$ cat src/rtl/sram_port_arbiter_if.sv
// Request/grant/return bundle between the three SRAM requesters, the arbiter and the SRAM macro.
// slave = arbiter side; master = requesters plus SRAM macro.
interface sram_port_arbiter_if #(
    parameter int unsigned ADDR_WIDTH = 15,
    parameter int unsigned DATA_WIDTH = 32
);
    logic                  h_req;
    logic                  h_we;
    logic [ADDR_WIDTH-1:0] h_addr;
    logic [DATA_WIDTH-1:0] h_wdata;
    logic                  h_gnt;
    logic                  d_req;
    logic                  d_we;
    logic [ADDR_WIDTH-1:0] d_addr;
    logic [DATA_WIDTH-1:0] d_wdata;
    logic                  d_gnt;
    logic                  f_req;
    logic [ADDR_WIDTH-1:0] f_addr;
    logic                  f_gnt;
    logic [DATA_WIDTH-1:0] rdata;
    logic                  h_rvalid;
    logic                  d_rvalid;
    logic                  f_rvalid;
    logic                  core_hold;
    logic                  sram_en;
    logic                  sram_we;
    logic [ADDR_WIDTH-1:0] sram_addr;
    logic [DATA_WIDTH-1:0] sram_wdata;
    logic [DATA_WIDTH-1:0] sram_rdata;

    modport slave (
        input  h_req, h_we, h_addr, h_wdata, d_req, d_we, d_addr, d_wdata,
        input  f_req, f_addr, sram_rdata,
        output h_gnt, d_gnt, f_gnt, rdata, h_rvalid, d_rvalid, f_rvalid,
        output core_hold, sram_en, sram_we, sram_addr, sram_wdata
    );

    modport master (
        output h_req, h_we, h_addr, h_wdata, d_req, d_we, d_addr, d_wdata,
        output f_req, f_addr, sram_rdata,
        input  h_gnt, d_gnt, f_gnt, rdata, h_rvalid, d_rvalid, f_rvalid,
        input  core_hold, sram_en, sram_we, sram_addr, sram_wdata
    );
endinterface

$ cat src/rtl/sram_port_arbiter.sv
// Single-port SRAM arbiter: host session FSM (stalls core), data-over-fetch priority, read-return routing.
// Optional fetch anti-starvation: define SRAM_ARB_FAIRNESS_EN.
module sram_port_arbiter #(
    parameter int unsigned ADDR_WIDTH   = 15,
    parameter int unsigned DATA_WIDTH   = 32,
    parameter int unsigned STARVE_LIMIT = 4
) (
    input logic                clk,
    input logic                reset,
    sram_port_arbiter_if.slave bus
);
    typedef enum logic {ST_RUN, ST_HOST} state_e;
    typedef enum logic [1:0] {OWN_NONE, OWN_HOST, OWN_DATA, OWN_FETCH} owner_e;

    if (STARVE_LIMIT < 1 || STARVE_LIMIT > 15) begin : g_bad_limit
        $error("STARVE_LIMIT must be in 1..15");
    end

    state_e     state_q, state_d;
    owner_e     owner_q, owner_d;
    logic [1:0] idle_q, idle_d;
    logic       core_hold_q, core_hold_d;
    logic       h_gnt, d_gnt, f_gnt;
    logic       fetch_force;

`ifdef SRAM_ARB_FAIRNESS_EN
    logic [3:0] starve_q, starve_d;

    assign fetch_force = (starve_q == 4'(STARVE_LIMIT));

    always_comb begin
        starve_d = starve_q;
        if (!bus.f_req || f_gnt) begin
            starve_d = '0;
        end else if (state_q == ST_RUN && starve_q != '1) begin
            starve_d = starve_q + 4'd1;
        end
    end

    always_ff @(posedge clk) begin
        if (reset) starve_q <= '0;
        else       starve_q <= starve_d;
    end
`else
    assign fetch_force = 1'b0;
`endif

    // Grants are suppressed while reset is high so nothing reaches the SRAM during reset.
    always_comb begin
        h_gnt = 1'b0;
        d_gnt = 1'b0;
        f_gnt = 1'b0;
        if (!reset) begin
            case (state_q)
                ST_RUN: begin
                    d_gnt = bus.d_req && !(fetch_force && bus.f_req);
                    f_gnt = bus.f_req && (!bus.d_req || fetch_force);
                end
                ST_HOST: h_gnt = bus.h_req;
                default: ;
            endcase
        end
    end

    always_comb begin
        state_d = state_q;
        idle_d  = idle_q;
        case (state_q)
            ST_RUN: begin
                idle_d = '0;
                if (bus.h_req) state_d = ST_HOST;
            end
            ST_HOST: begin
                if (bus.h_req) begin
                    idle_d = '0;
                end else if (idle_q == 2'd1) begin
                    idle_d  = '0;
                    state_d = ST_RUN;
                end else begin
                    idle_d = idle_q + 2'd1;
                end
            end
            default: state_d = ST_RUN;
        endcase
        core_hold_d = (state_d == ST_HOST);
    end

    always_comb begin
        owner_d = OWN_NONE;
        if (h_gnt && !bus.h_we)      owner_d = OWN_HOST;
        else if (d_gnt && !bus.d_we) owner_d = OWN_DATA;
        else if (f_gnt)              owner_d = OWN_FETCH;
    end

    always_ff @(posedge clk) begin
        if (reset) begin
            state_q     <= ST_RUN;
            owner_q     <= OWN_NONE;
            idle_q      <= '0;
            core_hold_q <= 1'b0;
        end else begin
            state_q     <= state_d;
            owner_q     <= owner_d;
            idle_q      <= idle_d;
            core_hold_q <= core_hold_d;
        end
    end

    // Winner mux; fetch is read-only so it never drives we or wdata.
    always_comb begin
        bus.sram_we    = 1'b0;
        bus.sram_addr  = '0;
        bus.sram_wdata = '0;
        if (h_gnt) begin
            bus.sram_we    = bus.h_we;
            bus.sram_addr  = bus.h_addr;
            bus.sram_wdata = bus.h_wdata;
        end else if (d_gnt) begin
            bus.sram_we    = bus.d_we;
            bus.sram_addr  = bus.d_addr;
            bus.sram_wdata = bus.d_wdata;
        end else if (f_gnt) begin
            bus.sram_addr  = bus.f_addr;
        end
    end

    assign bus.sram_en   = h_gnt | d_gnt | f_gnt;
    assign bus.h_gnt     = h_gnt;
    assign bus.d_gnt     = d_gnt;
    assign bus.f_gnt     = f_gnt;
    assign bus.core_hold = core_hold_q;
    assign bus.rdata     = bus.sram_rdata;
    assign bus.h_rvalid  = !reset && (owner_q == OWN_HOST);
    assign bus.d_rvalid  = !reset && (owner_q == OWN_DATA);
    assign bus.f_rvalid  = !reset && (owner_q == OWN_FETCH);
endmodule

$ cat src/flat_wrapper.sv
// flat-port wrapper written by rule: the top's interface ports become plain ports
module sram_port_arbiter_flat 
#(
    parameter int unsigned ADDR_WIDTH   = 15,
    parameter int unsigned DATA_WIDTH   = 32,
    parameter int unsigned STARVE_LIMIT = 4
)
  (clk, reset, bus_h_req, bus_h_we, bus_h_addr, bus_h_wdata, bus_d_req, bus_d_we, bus_d_addr, bus_d_wdata, bus_f_req, bus_f_addr, bus_sram_rdata, bus_h_gnt, bus_d_gnt, bus_f_gnt, bus_rdata, bus_h_rvalid, bus_d_rvalid, bus_f_rvalid, bus_core_hold, bus_sram_en, bus_sram_we, bus_sram_addr, bus_sram_wdata);
  sram_port_arbiter_if #(.ADDR_WIDTH(ADDR_WIDTH), .DATA_WIDTH(DATA_WIDTH)) bus_i ();
  input logic clk;
  input logic reset;
  input wire logic [$bits(bus_i.h_req)-1:0] bus_h_req;
  input wire logic [$bits(bus_i.h_we)-1:0] bus_h_we;
  input wire logic [$bits(bus_i.h_addr)-1:0] bus_h_addr;
  input wire logic [$bits(bus_i.h_wdata)-1:0] bus_h_wdata;
  input wire logic [$bits(bus_i.d_req)-1:0] bus_d_req;
  input wire logic [$bits(bus_i.d_we)-1:0] bus_d_we;
  input wire logic [$bits(bus_i.d_addr)-1:0] bus_d_addr;
  input wire logic [$bits(bus_i.d_wdata)-1:0] bus_d_wdata;
  input wire logic [$bits(bus_i.f_req)-1:0] bus_f_req;
  input wire logic [$bits(bus_i.f_addr)-1:0] bus_f_addr;
  input wire logic [$bits(bus_i.sram_rdata)-1:0] bus_sram_rdata;
  output wire logic [$bits(bus_i.h_gnt)-1:0] bus_h_gnt;
  output wire logic [$bits(bus_i.d_gnt)-1:0] bus_d_gnt;
  output wire logic [$bits(bus_i.f_gnt)-1:0] bus_f_gnt;
  output wire logic [$bits(bus_i.rdata)-1:0] bus_rdata;
  output wire logic [$bits(bus_i.h_rvalid)-1:0] bus_h_rvalid;
  output wire logic [$bits(bus_i.d_rvalid)-1:0] bus_d_rvalid;
  output wire logic [$bits(bus_i.f_rvalid)-1:0] bus_f_rvalid;
  output wire logic [$bits(bus_i.core_hold)-1:0] bus_core_hold;
  output wire logic [$bits(bus_i.sram_en)-1:0] bus_sram_en;
  output wire logic [$bits(bus_i.sram_we)-1:0] bus_sram_we;
  output wire logic [$bits(bus_i.sram_addr)-1:0] bus_sram_addr;
  output wire logic [$bits(bus_i.sram_wdata)-1:0] bus_sram_wdata;
  assign bus_i.h_req = bus_h_req;
  assign bus_i.h_we = bus_h_we;
  assign bus_i.h_addr = bus_h_addr;
  assign bus_i.h_wdata = bus_h_wdata;
  assign bus_i.d_req = bus_d_req;
  assign bus_i.d_we = bus_d_we;
  assign bus_i.d_addr = bus_d_addr;
  assign bus_i.d_wdata = bus_d_wdata;
  assign bus_i.f_req = bus_f_req;
  assign bus_i.f_addr = bus_f_addr;
  assign bus_i.sram_rdata = bus_sram_rdata;
  assign bus_h_gnt = bus_i.h_gnt;
  assign bus_d_gnt = bus_i.d_gnt;
  assign bus_f_gnt = bus_i.f_gnt;
  assign bus_rdata = bus_i.rdata;
  assign bus_h_rvalid = bus_i.h_rvalid;
  assign bus_d_rvalid = bus_i.d_rvalid;
  assign bus_f_rvalid = bus_i.f_rvalid;
  assign bus_core_hold = bus_i.core_hold;
  assign bus_sram_en = bus_i.sram_en;
  assign bus_sram_we = bus_i.sram_we;
  assign bus_sram_addr = bus_i.sram_addr;
  assign bus_sram_wdata = bus_i.sram_wdata;
  sram_port_arbiter #(.ADDR_WIDTH(ADDR_WIDTH), .DATA_WIDTH(DATA_WIDTH), .STARVE_LIMIT(STARVE_LIMIT)) u_core (.clk(clk), .reset(reset), .bus(bus_i));
endmodule
$ cat config.mk
export PLATFORM = ihp-sg13g2
export DESIGN_NAME = sram_port_arbiter_flat
export DESIGN_NICKNAME = d
export VERILOG_FILES = /design/src/rtl/sram_port_arbiter_if.sv /design/src/rtl/sram_port_arbiter.sv /design/src/flat_wrapper.sv
export SDC_FILE = /design/constraint.sdc
export NUM_CORES = 1
export LEC_CHECK = 0
export BUFFER_PORTS_ARGS = -buffer_cell sg13g2_buf_2
export CELL_PAD_IN_SITES_DETAIL_PLACEMENT = 0
export CELL_PAD_IN_SITES_GLOBAL_PLACEMENT = 1
export CORE_MARGIN = 20
export CORE_UTILIZATION = 16
export DETAILED_ROUTE_END_ITERATION = 6
export PLACE_DENSITY = 0.87
export SLEW_MARGIN = 20
export SYNTH_ARGS = -nofsm -noshare
export SYNTH_HDL_FRONTEND = slang
export SYNTH_SLANG_ARGS = --single-unit
$ cat constraint.sdc
create_clock -name clk -period 0.8 [get_ports clk]
set_input_delay 0.04 -clock clk [delete_from_list [all_inputs] [get_ports clk]]
set_output_delay 0.04 -clock clk [all_outputs]
set_load 0.01 [all_outputs]
$ cat ihp-sg13g2_excerpts/config.mk
# Excerpt of ihp-sg13g2/config.mk
# A value set with ?= is a default, which the design's own settings replace.
export DONT_USE_CELLS += \
sg13g2_lgcp_1 \
sg13g2_sighold \
sg13g2_slgcp_1 \
sg13g2_dfrbp_2
export CORE_MARGIN ?= 17.5
export PLACE_DENSITY ?= 0.65
export MIN_ROUTING_LAYER    ?= Metal2
export MAX_ROUTING_LAYER    ?= Metal5
$ cat ihp-sg13g2_excerpts/tech.lef
# Excerpt of ihp-sg13g2/lef/sg13g2_tech.lef
LAYER Metal2
  TYPE ROUTING ;
  DIRECTION VERTICAL ;
  PITCH 0.48 ;
  WIDTH 0.20 ;
END Metal2
LAYER Metal3
  TYPE ROUTING ;
  DIRECTION HORIZONTAL ;
  PITCH 0.42 ;
  WIDTH 0.20 ;
END Metal3
LAYER Metal4
  TYPE ROUTING ;
  DIRECTION VERTICAL ;
  PITCH 0.48 ;
  WIDTH 0.20 ;
END Metal4
LAYER Metal5
  TYPE ROUTING ;
  DIRECTION HORIZONTAL ;
  PITCH 0.42 ;
  WIDTH 0.20 ;
END Metal5
# Excerpt of ihp-sg13g2/lef/sg13g2_stdcell.lef
SITE CoreSite
  CLASS CORE ;
  SIZE 0.48 BY 3.78 ;
END CoreSite
$ cat ihp-sg13g2_excerpts/setRC.tcl
# Excerpt of ihp-sg13g2/setRC.tcl
# Resistance in kohm and capacitance in pF, per um of wire. Final timing uses extracted values instead.
set_layer_rc -layer Metal2 -resistance 2.53519E-03 -capacitance 1.69121E-04
set_layer_rc -layer Metal3 -resistance 1.54329E-03 -capacitance 1.82832E-04
set_layer_rc -layer Metal4 -resistance 6.31424E-04 -capacitance 1.66454E-04
set_layer_rc -layer Metal5 -resistance 6.84051E-04 -capacitance 8.57431E-05
set_wire_rc -signal -resistance 2.07259E-03 -capacitance 1.73072E-04
set_wire_rc -clock -resistance 2.48603E-03 -capacitance 1.44812E-04
$ cat ihp-sg13g2_excerpts/cells.lib
/* Parts of the Liberty data used for synthesis and timing (excerpt, values as in the source). It
   holds, for a selection of cell families, the type with the most total area after synthesis. Some
   cells of the worst setup path after layout are included. Delay tables are given for some arcs of
   that path, cut to the rows and columns near its slews and loads. Where several tables fit an
   arc's edges, the slowest sets its delay; tables that set no delay on this path are left out.
   Everything else is left out. */
/* ihp-sg13g2/lib/sg13g2_stdcell_typ_1p20V_25C.lib */
library (sg13g2_stdcell_typ_1p20V_25C) {
  delay_model : table_lookup;
  capacitive_load_unit (1,pf);
  leakage_power_unit : "1pW";
  time_unit : "1ns";
  voltage_unit : "1V";
  nom_temperature : 25;
  nom_voltage : 1.2;
  operating_conditions (sg13g2_stdcell_typ_1p20V_25C) {
    process : 1;
    temperature : 25;
    voltage : 1.2;
  }
  lu_table_template (TIMING_DELAY_7x7ds1) {
    variable_1 : input_net_transition;
    variable_2 : total_output_net_capacitance;
  }
  cell (sg13g2_buf_1) {
    area : 7.2576;
    cell_leakage_power : 110.317;
    pin (X) {
      direction : "output";
      function : "A";
    }
    pin (A) {
      direction : "input";
      capacitance : 0.00226339;
    }
  }
  cell (sg13g2_buf_8) {
    area : 23.5872;
    pin (X) {
      direction : "output";
      function : "A";
      timing () {
        related_pin : "A";
        timing_sense : positive_unate;
        timing_type : combinational;
        cell_rise (TIMING_DELAY_7x7ds1) {
          index_1 ("0.0186, 0.0966, 0.174, 0.3294");
          index_2 ("0.001, 0.1872, 0.312");
          values ( \
            "0.0558704, 0.128711, 0.172578", \
            "0.0936785, 0.167695, 0.211413", \
            "0.118276, 0.194256, 0.23788", \
            "0.153844, 0.234287, 0.277558" \
          );
        }
      }
    }
    pin (A) {
      direction : "input";
      capacitance : 0.00856578;
    }
  }
  cell (sg13g2_dfrbpq_1) {
    area : 48.9888;
    cell_leakage_power : 510.516;
    pin (Q) {
      direction : "output";
      function : "IQ";
    }
    pin (CLK) {
      direction : "input";
      capacitance : 0.00276968;
    }
    pin (D) {
      direction : "input";
      capacitance : 0.00141962;
    }
    pin (RESET_B) {
      direction : "input";
      capacitance : 0.00508666;
    }
    ff (IQ,IQN) {
      clear : "RESET_B'";
      clocked_on : "CLK";
      next_state : "D";
    }
  }
  cell (sg13g2_dfrbpq_2) {
    area : 50.8032;
    pin (Q) {
      direction : "output";
      function : "IQ";
      timing () {
        related_pin : "CLK";
        timing_sense : non_unate;
        timing_type : rising_edge;
        cell_rise (TIMING_DELAY_7x7ds1) {
          index_1 ("0.0186, 0.0966");
          index_2 ("0.001, 0.0468, 0.078");
          values ( \
            "0.167479, 0.239245, 0.282804", \
            "0.205028, 0.276785, 0.320311" \
          );
        }
      }
    }
    pin (CLK) {
      direction : "input";
      capacitance : 0.00277906;
    }
    pin (D) {
      direction : "input";
      capacitance : 0.00142328;
    }
    pin (RESET_B) {
      direction : "input";
      capacitance : 0.00513072;
    }
    ff (IQ,IQN) {
      clear : "RESET_B'";
      clocked_on : "CLK";
      next_state : "D";
    }
  }
  cell (sg13g2_inv_1) {
    area : 5.4432;
    cell_leakage_power : 63.0032;
    pin (Y) {
      direction : "output";
      function : "!(A)";
    }
    pin (A) {
      direction : "input";
      capacitance : 0.00286745;
    }
  }
  cell (sg13g2_nand3_1) {
    area : 9.072;
    cell_leakage_power : 87.1848;
    pin (Y) {
      direction : "output";
      function : "!(A*B*C)";
      timing () {
        related_pin : "B";
        timing_sense : negative_unate;
        timing_type : combinational;
        cell_fall (TIMING_DELAY_7x7ds1) {
          index_1 ("0.0186, 0.0966");
          index_2 ("0.001, 0.0234");
          values ( \
            "0.0533148, 0.188643", \
            "0.0793009, 0.223065" \
          );
        }
      }
    }
    pin (A) {
      direction : "input";
      capacitance : 0.00287977;
    }
    pin (B) {
      direction : "input";
      capacitance : 0.00300949;
    }
    pin (C) {
      direction : "input";
      capacitance : 0.00297917;
    }
  }
  cell (sg13g2_o21ai_1) {
    area : 9.072;
    cell_leakage_power : 126.64;
    pin (Y) {
      direction : "output";
      function : "!((A1+A2)*B1)";
      timing () {
        related_pin : "B1";
        timing_sense : negative_unate;
        timing_type : combinational;
        when : "(!A1 * A2)";
        cell_rise (TIMING_DELAY_7x7ds1) {
          index_1 ("0.0186, 0.0966, 0.174");
          index_2 ("0.001, 0.0234");
          values ( \
            "0.0262113, 0.103863", \
            "0.049992, 0.147256", \
            "0.0625123, 0.18345" \
          );
        }
      }
    }
    pin (A1) {
      direction : "input";
      capacitance : 0.00337155;
    }
    pin (A2) {
      direction : "input";
      capacitance : 0.0033406;
    }
    pin (B1) {
      direction : "input";
      capacitance : 0.00320963;
    }
  }
}
# --- Cells and area after synthesis, for the excerpt's cell types ---
synth_cell_usage:
  columns: ["cell", "count", "total_area_um2"]
  rows:
  - ["nand3_1", 94, 852.8]
  - ["o21ai_1", 35, 317.5]
  - ["buf_1", 41, 297.6]
  - ["dfrbpq_1", 5, 244.9]
  - ["inv_1", 38, 206.8]
  - ["buf_8", 1, 23.6]
  - ["other types (12)", 28, 259.5]
  - ["total", 242, 2202.7]

# --- Cell delays on the worst setup path of the routed design ---
# With extracted wires. A load is pins plus wire; the timer also models wire resistance, so a delay can differ from the table's value at that load.
layout_launch:
  path_kind: "register -> output"
  launch_clk_at_ns: 0.1573
layout_arcs:
  columns: ["cell", "arc", "edge_in_out", "input_wire_delay_ns", "in_slew_ns", "fanout", "load_pF", "cell_delay_ns"]
  rows:
  - ["dfrbpq_2", "CLK -> Q", "rise -> rise", 0.0000, 0.0304, 3, 0.0145, 0.1943]
  - ["nor2b_2", "B_N -> Y", "rise -> rise", 0.0001, 0.0427, 2, 0.0205, 0.1478]
  - ["buf_8", "A -> X", "rise -> rise", 0.0002, 0.1036, 7, 0.0690, 0.1218]
  - ["buf_8", "A -> X", "rise -> rise", 0.0029, 0.0491, 8, 0.0359, 0.0842]
  - ["nand3_1", "B -> Y", "rise -> fall", 0.0006, 0.0315, 1, 0.0072, 0.0956]
  - ["o21ai_1", "B1 -> Y", "fall -> rise", 0.0001, 0.0884, 1, 0.0055, 0.0667]
  - ["buf_2", "A -> X", "rise -> rise", 0.0000, 0.0918, 1, 0.0128, 0.1094]
layout_path_end:
  arrival_ns: 0.9813
  required_time_ns: 0.7600
  path_slack_ns: -0.2213

==> summary.md <==
| Metric | Value |
|---|---|
| Status | finished, violations left |
| Failing checks | negative setup slack |
| Clock slew at reported path FFs | 0.03 ns |
| Full die area | approximately 25000 sq um |
| Hold/Removal Path Class | in -> reg |
| Drt drc | 0 |
| Starting density of the core | 0.166 |
| Slowest CP cell | dfrbpq_2 |
| Worst EP required | 0.76 ns |
| Largest net degree at the start of global routing | 9 |
| GRT Util Overall | 0.0557 |
| Max-cap violations | 0 |
| Share of cells above drive strength 1 | 0.523 |
| Final setup viols | 52 |
| Vias in the first global route | 2119 |
| Worst Skew | 0.00169 ns |
| Global-route wire length before repair | 15300 um |
| Final Core Density | 0.318 |
| Top-area cell type share of the netlist area | 0.387 |
| Post-route clock period utilization | 1.28 |
| Syn Inst Count | 242 |
| CTS tree | built |
| Crit Path Class | reg -> out |
| Gp weighted congestion | roughly 0.6 |
| Core area | 13300 sq um |
| Avg Cell Area, Syn | 9.10 sq um |
| Slew Limit Fails | 0 |
| Initial antenna violation count | 0 |
| Final Hold Fails | 0 |
| Skew-Pair Late Insertion Delay | 0.16 ns |
| Yosys warns | 1 |
| IO buf count | 171 |
| Cts bufs inserted | 3 |
| Syn Std Cell Area | about 2200 sq um |
| Worst rel slew slack | 0.917 |
| Max Root-Sink Buffers | 2 |
| Sum of buffers and inverters on the critical path | 3 |
| Prevailing post-synth register cell | dfrbpq_1 |
| Most instantiated cells after synthesis | 94 x nand3_1, 41 x buf_1, 38 x inv_1 |
| Final antenna diode count | 0 |
| # IOs | 236 |
| Setup TNS | -8.53 ns |
| Final min period | ~1.0 ns |
| Row Count | 30 |
| Final #Nets | 564 |
| P&R area growth vs syn | 91.8% |
| LEAKAGE | 592 nW |
| H-tree depth | 1 |
| Ranking of synthesized cells by area | nand3_1 39%, o21ai_1 14%, buf_1 14% |
| Total gr overflow | 0 |
| Vias | 2105 |
| CTS root buffer | buf_4 |
| RSZ-0062 raised after global routing | true |
| Worst vdd ir | about 0.019 V |
| Crit-path cells | nor2b_2, buf_8, buf_8, nand3_1, o21ai_1, buf_2 |
| Slowest stage delay, CP | 0.19 ns |
| CP top delay family | buffers and inverters |
| Iter 0 DRT Violations | 52 |
| Crit path capture type | output port |
| Post-synthesis register bit count | 5 |
| Fin worst setup slack | -0.221 ns |
| CP arrival | ~0.98 ns |
| Max-fanout violation count | 0 |
| Synth area leader | nand3_1 |
| Maximum clock rate | 979 MHz |
| Sequential area share after synthesis | 0.111 |
| CP max FO | 8 |
| Distinct cells, synth | 18 |
| DR vias/cell | 5.07 |
| Die W | 157 um |
| Cell with the most instances after synthesis | nand3_1 |
| Slew @ Worst Pin | 0.208 ns |
| CP startpoint kind | register |
| Die Y | 157 um |
| Wirelength per Cell | 26.9 um |
| Clk sinks | 5 |
| Power per Cell Area | 309 nW/um^2 |
| ANT nets after route | 0 |
| Cell mode on critical path | buf_8 |
| 1st-pass router iterations | 4 |
| Tap Cells | 0 |
| Routed WL | 11200 um |
| Dpl hpwl | 9720 um |
==> layer usage <==
| metal | share of wire | wire length, um | GRT usage |
|---|---|---|---|
| Metal4 | 0.0084 | 94 | 0.00150 |
| Metal3 | 0.38 | 4260 | 0.0792 |
| Metal5 | 0 | 0 | 0 |
| Metal2 | 0.61 | 6800 | 0.151 |
==> cells in the final DEF, fill, tap and decap left out, drive strengths merged <==
| cell | synthesis | routed |
|---|---|---|
| a21oi | 1 | 1 |
| and2 | 2 | 2 |
| inv | 38 | 39 |
| nor3 | 3 | 3 |
| dfrbpq | 5 | 5 |
| nand3 | 94 | 94 |
| nand2 | 3 | 3 |
| buf | 54 | 222 |
| o21ai | 35 | 35 |
| nor2 | 3 | 3 |
| tiehi | 1 | 5 |
| nand2b | 1 | 1 |
| nor2b | 2 | 2 |
==> through the flow <==
| step | setup slack, ns | power [mW] | cells | area (sq um) | hold WS, ns |
|---|---|---|---|---|---|
| 2_1_floorplan | 0.0166 | 0.642 | 246 | 2230 | 0.0959 |
| 3_3_place_gp | -0.0647 | 0.991 | 403 | 3820 | 0.0800 |
| 3_5_place_dp | -0.0949 | 1.00 | 403 | 3820 | 0.0800 |
| 4_1_cts | -0.209 | 1.26 | 411 | 4050 | 0.0345 |
| 5_1_grt | -0.263 | 1.38 | 415 | 4220 | 0.0389 |
| 6_report | -0.221 | 1.30 | 415 | 4220 | 0.0395 |
==> where the power goes <==
group	switching [mW]	internal, mW
Clock	0.0664	0.140
Combinational	0.317	0.425
Sequential	0.00366	0.352
Total	0.387	0.917
==> area by class of cell <==
class                           instances  area (sq um)
Multi-Input combinational cell        144          1320
Inverter                               38           210
Clock inverter                          1          5.44
Tie cell                                5          36.3
Fill cell                             957          9060
Sequential cell                         5           247
Timing Repair Buffer                  219          2360
Clock buffer                            3          43.5
==> worst reg2reg max path: cells and delay by family, from the launching register on <==
family	cells	stage delay [ns]
AND/OR/NAND/NOR	2	0.22
buffers and inverters	3	0.29
flip-flops	1	0.19
AO/OA/AOI/OAI	1	0.10
==> final timing paths <==
check                  startpoint                end  slack (ns)  cells past startpoint
max          u_core.bus.core_hold  bus_sram_wdata[6]       -0.22                      6
min                      bus_d_we  u_core.owner_q[1]        0.04                      2
max reg2reg  u_core.bus.core_hold  u_core.owner_q[0]       -0.14                      6
min reg2reg      u_core.idle_q[1]   u_core.idle_q[1]        0.28                      1
==> flip-flops by register name, summed over array words and instances (netlist names) <==
signal                flops
u_core.idle_q             2
u_core.owner_q            2
u_core.bus.core_hold      1
==> kinds of logic after synthesis <==
group,Yosys count,synth area share
AND/OR/NAND/NOR,108,0.443
AO/OA/AOI/OAI,36,0.148
buffers and inverters,92,0.294
other,1,0.00329
flip-flops,5,0.111
==> timing repair <==
item	4_1_cts	5_1_grt
hold buffers	0	0
hold endpoints to repair	0	0
pin swaps	41	32
gates cloned	0	0
resized for setup	24	16
setup buffers	5	4
endpoints found under the setup margin	54	53
(Power assumes the default switching activity.)
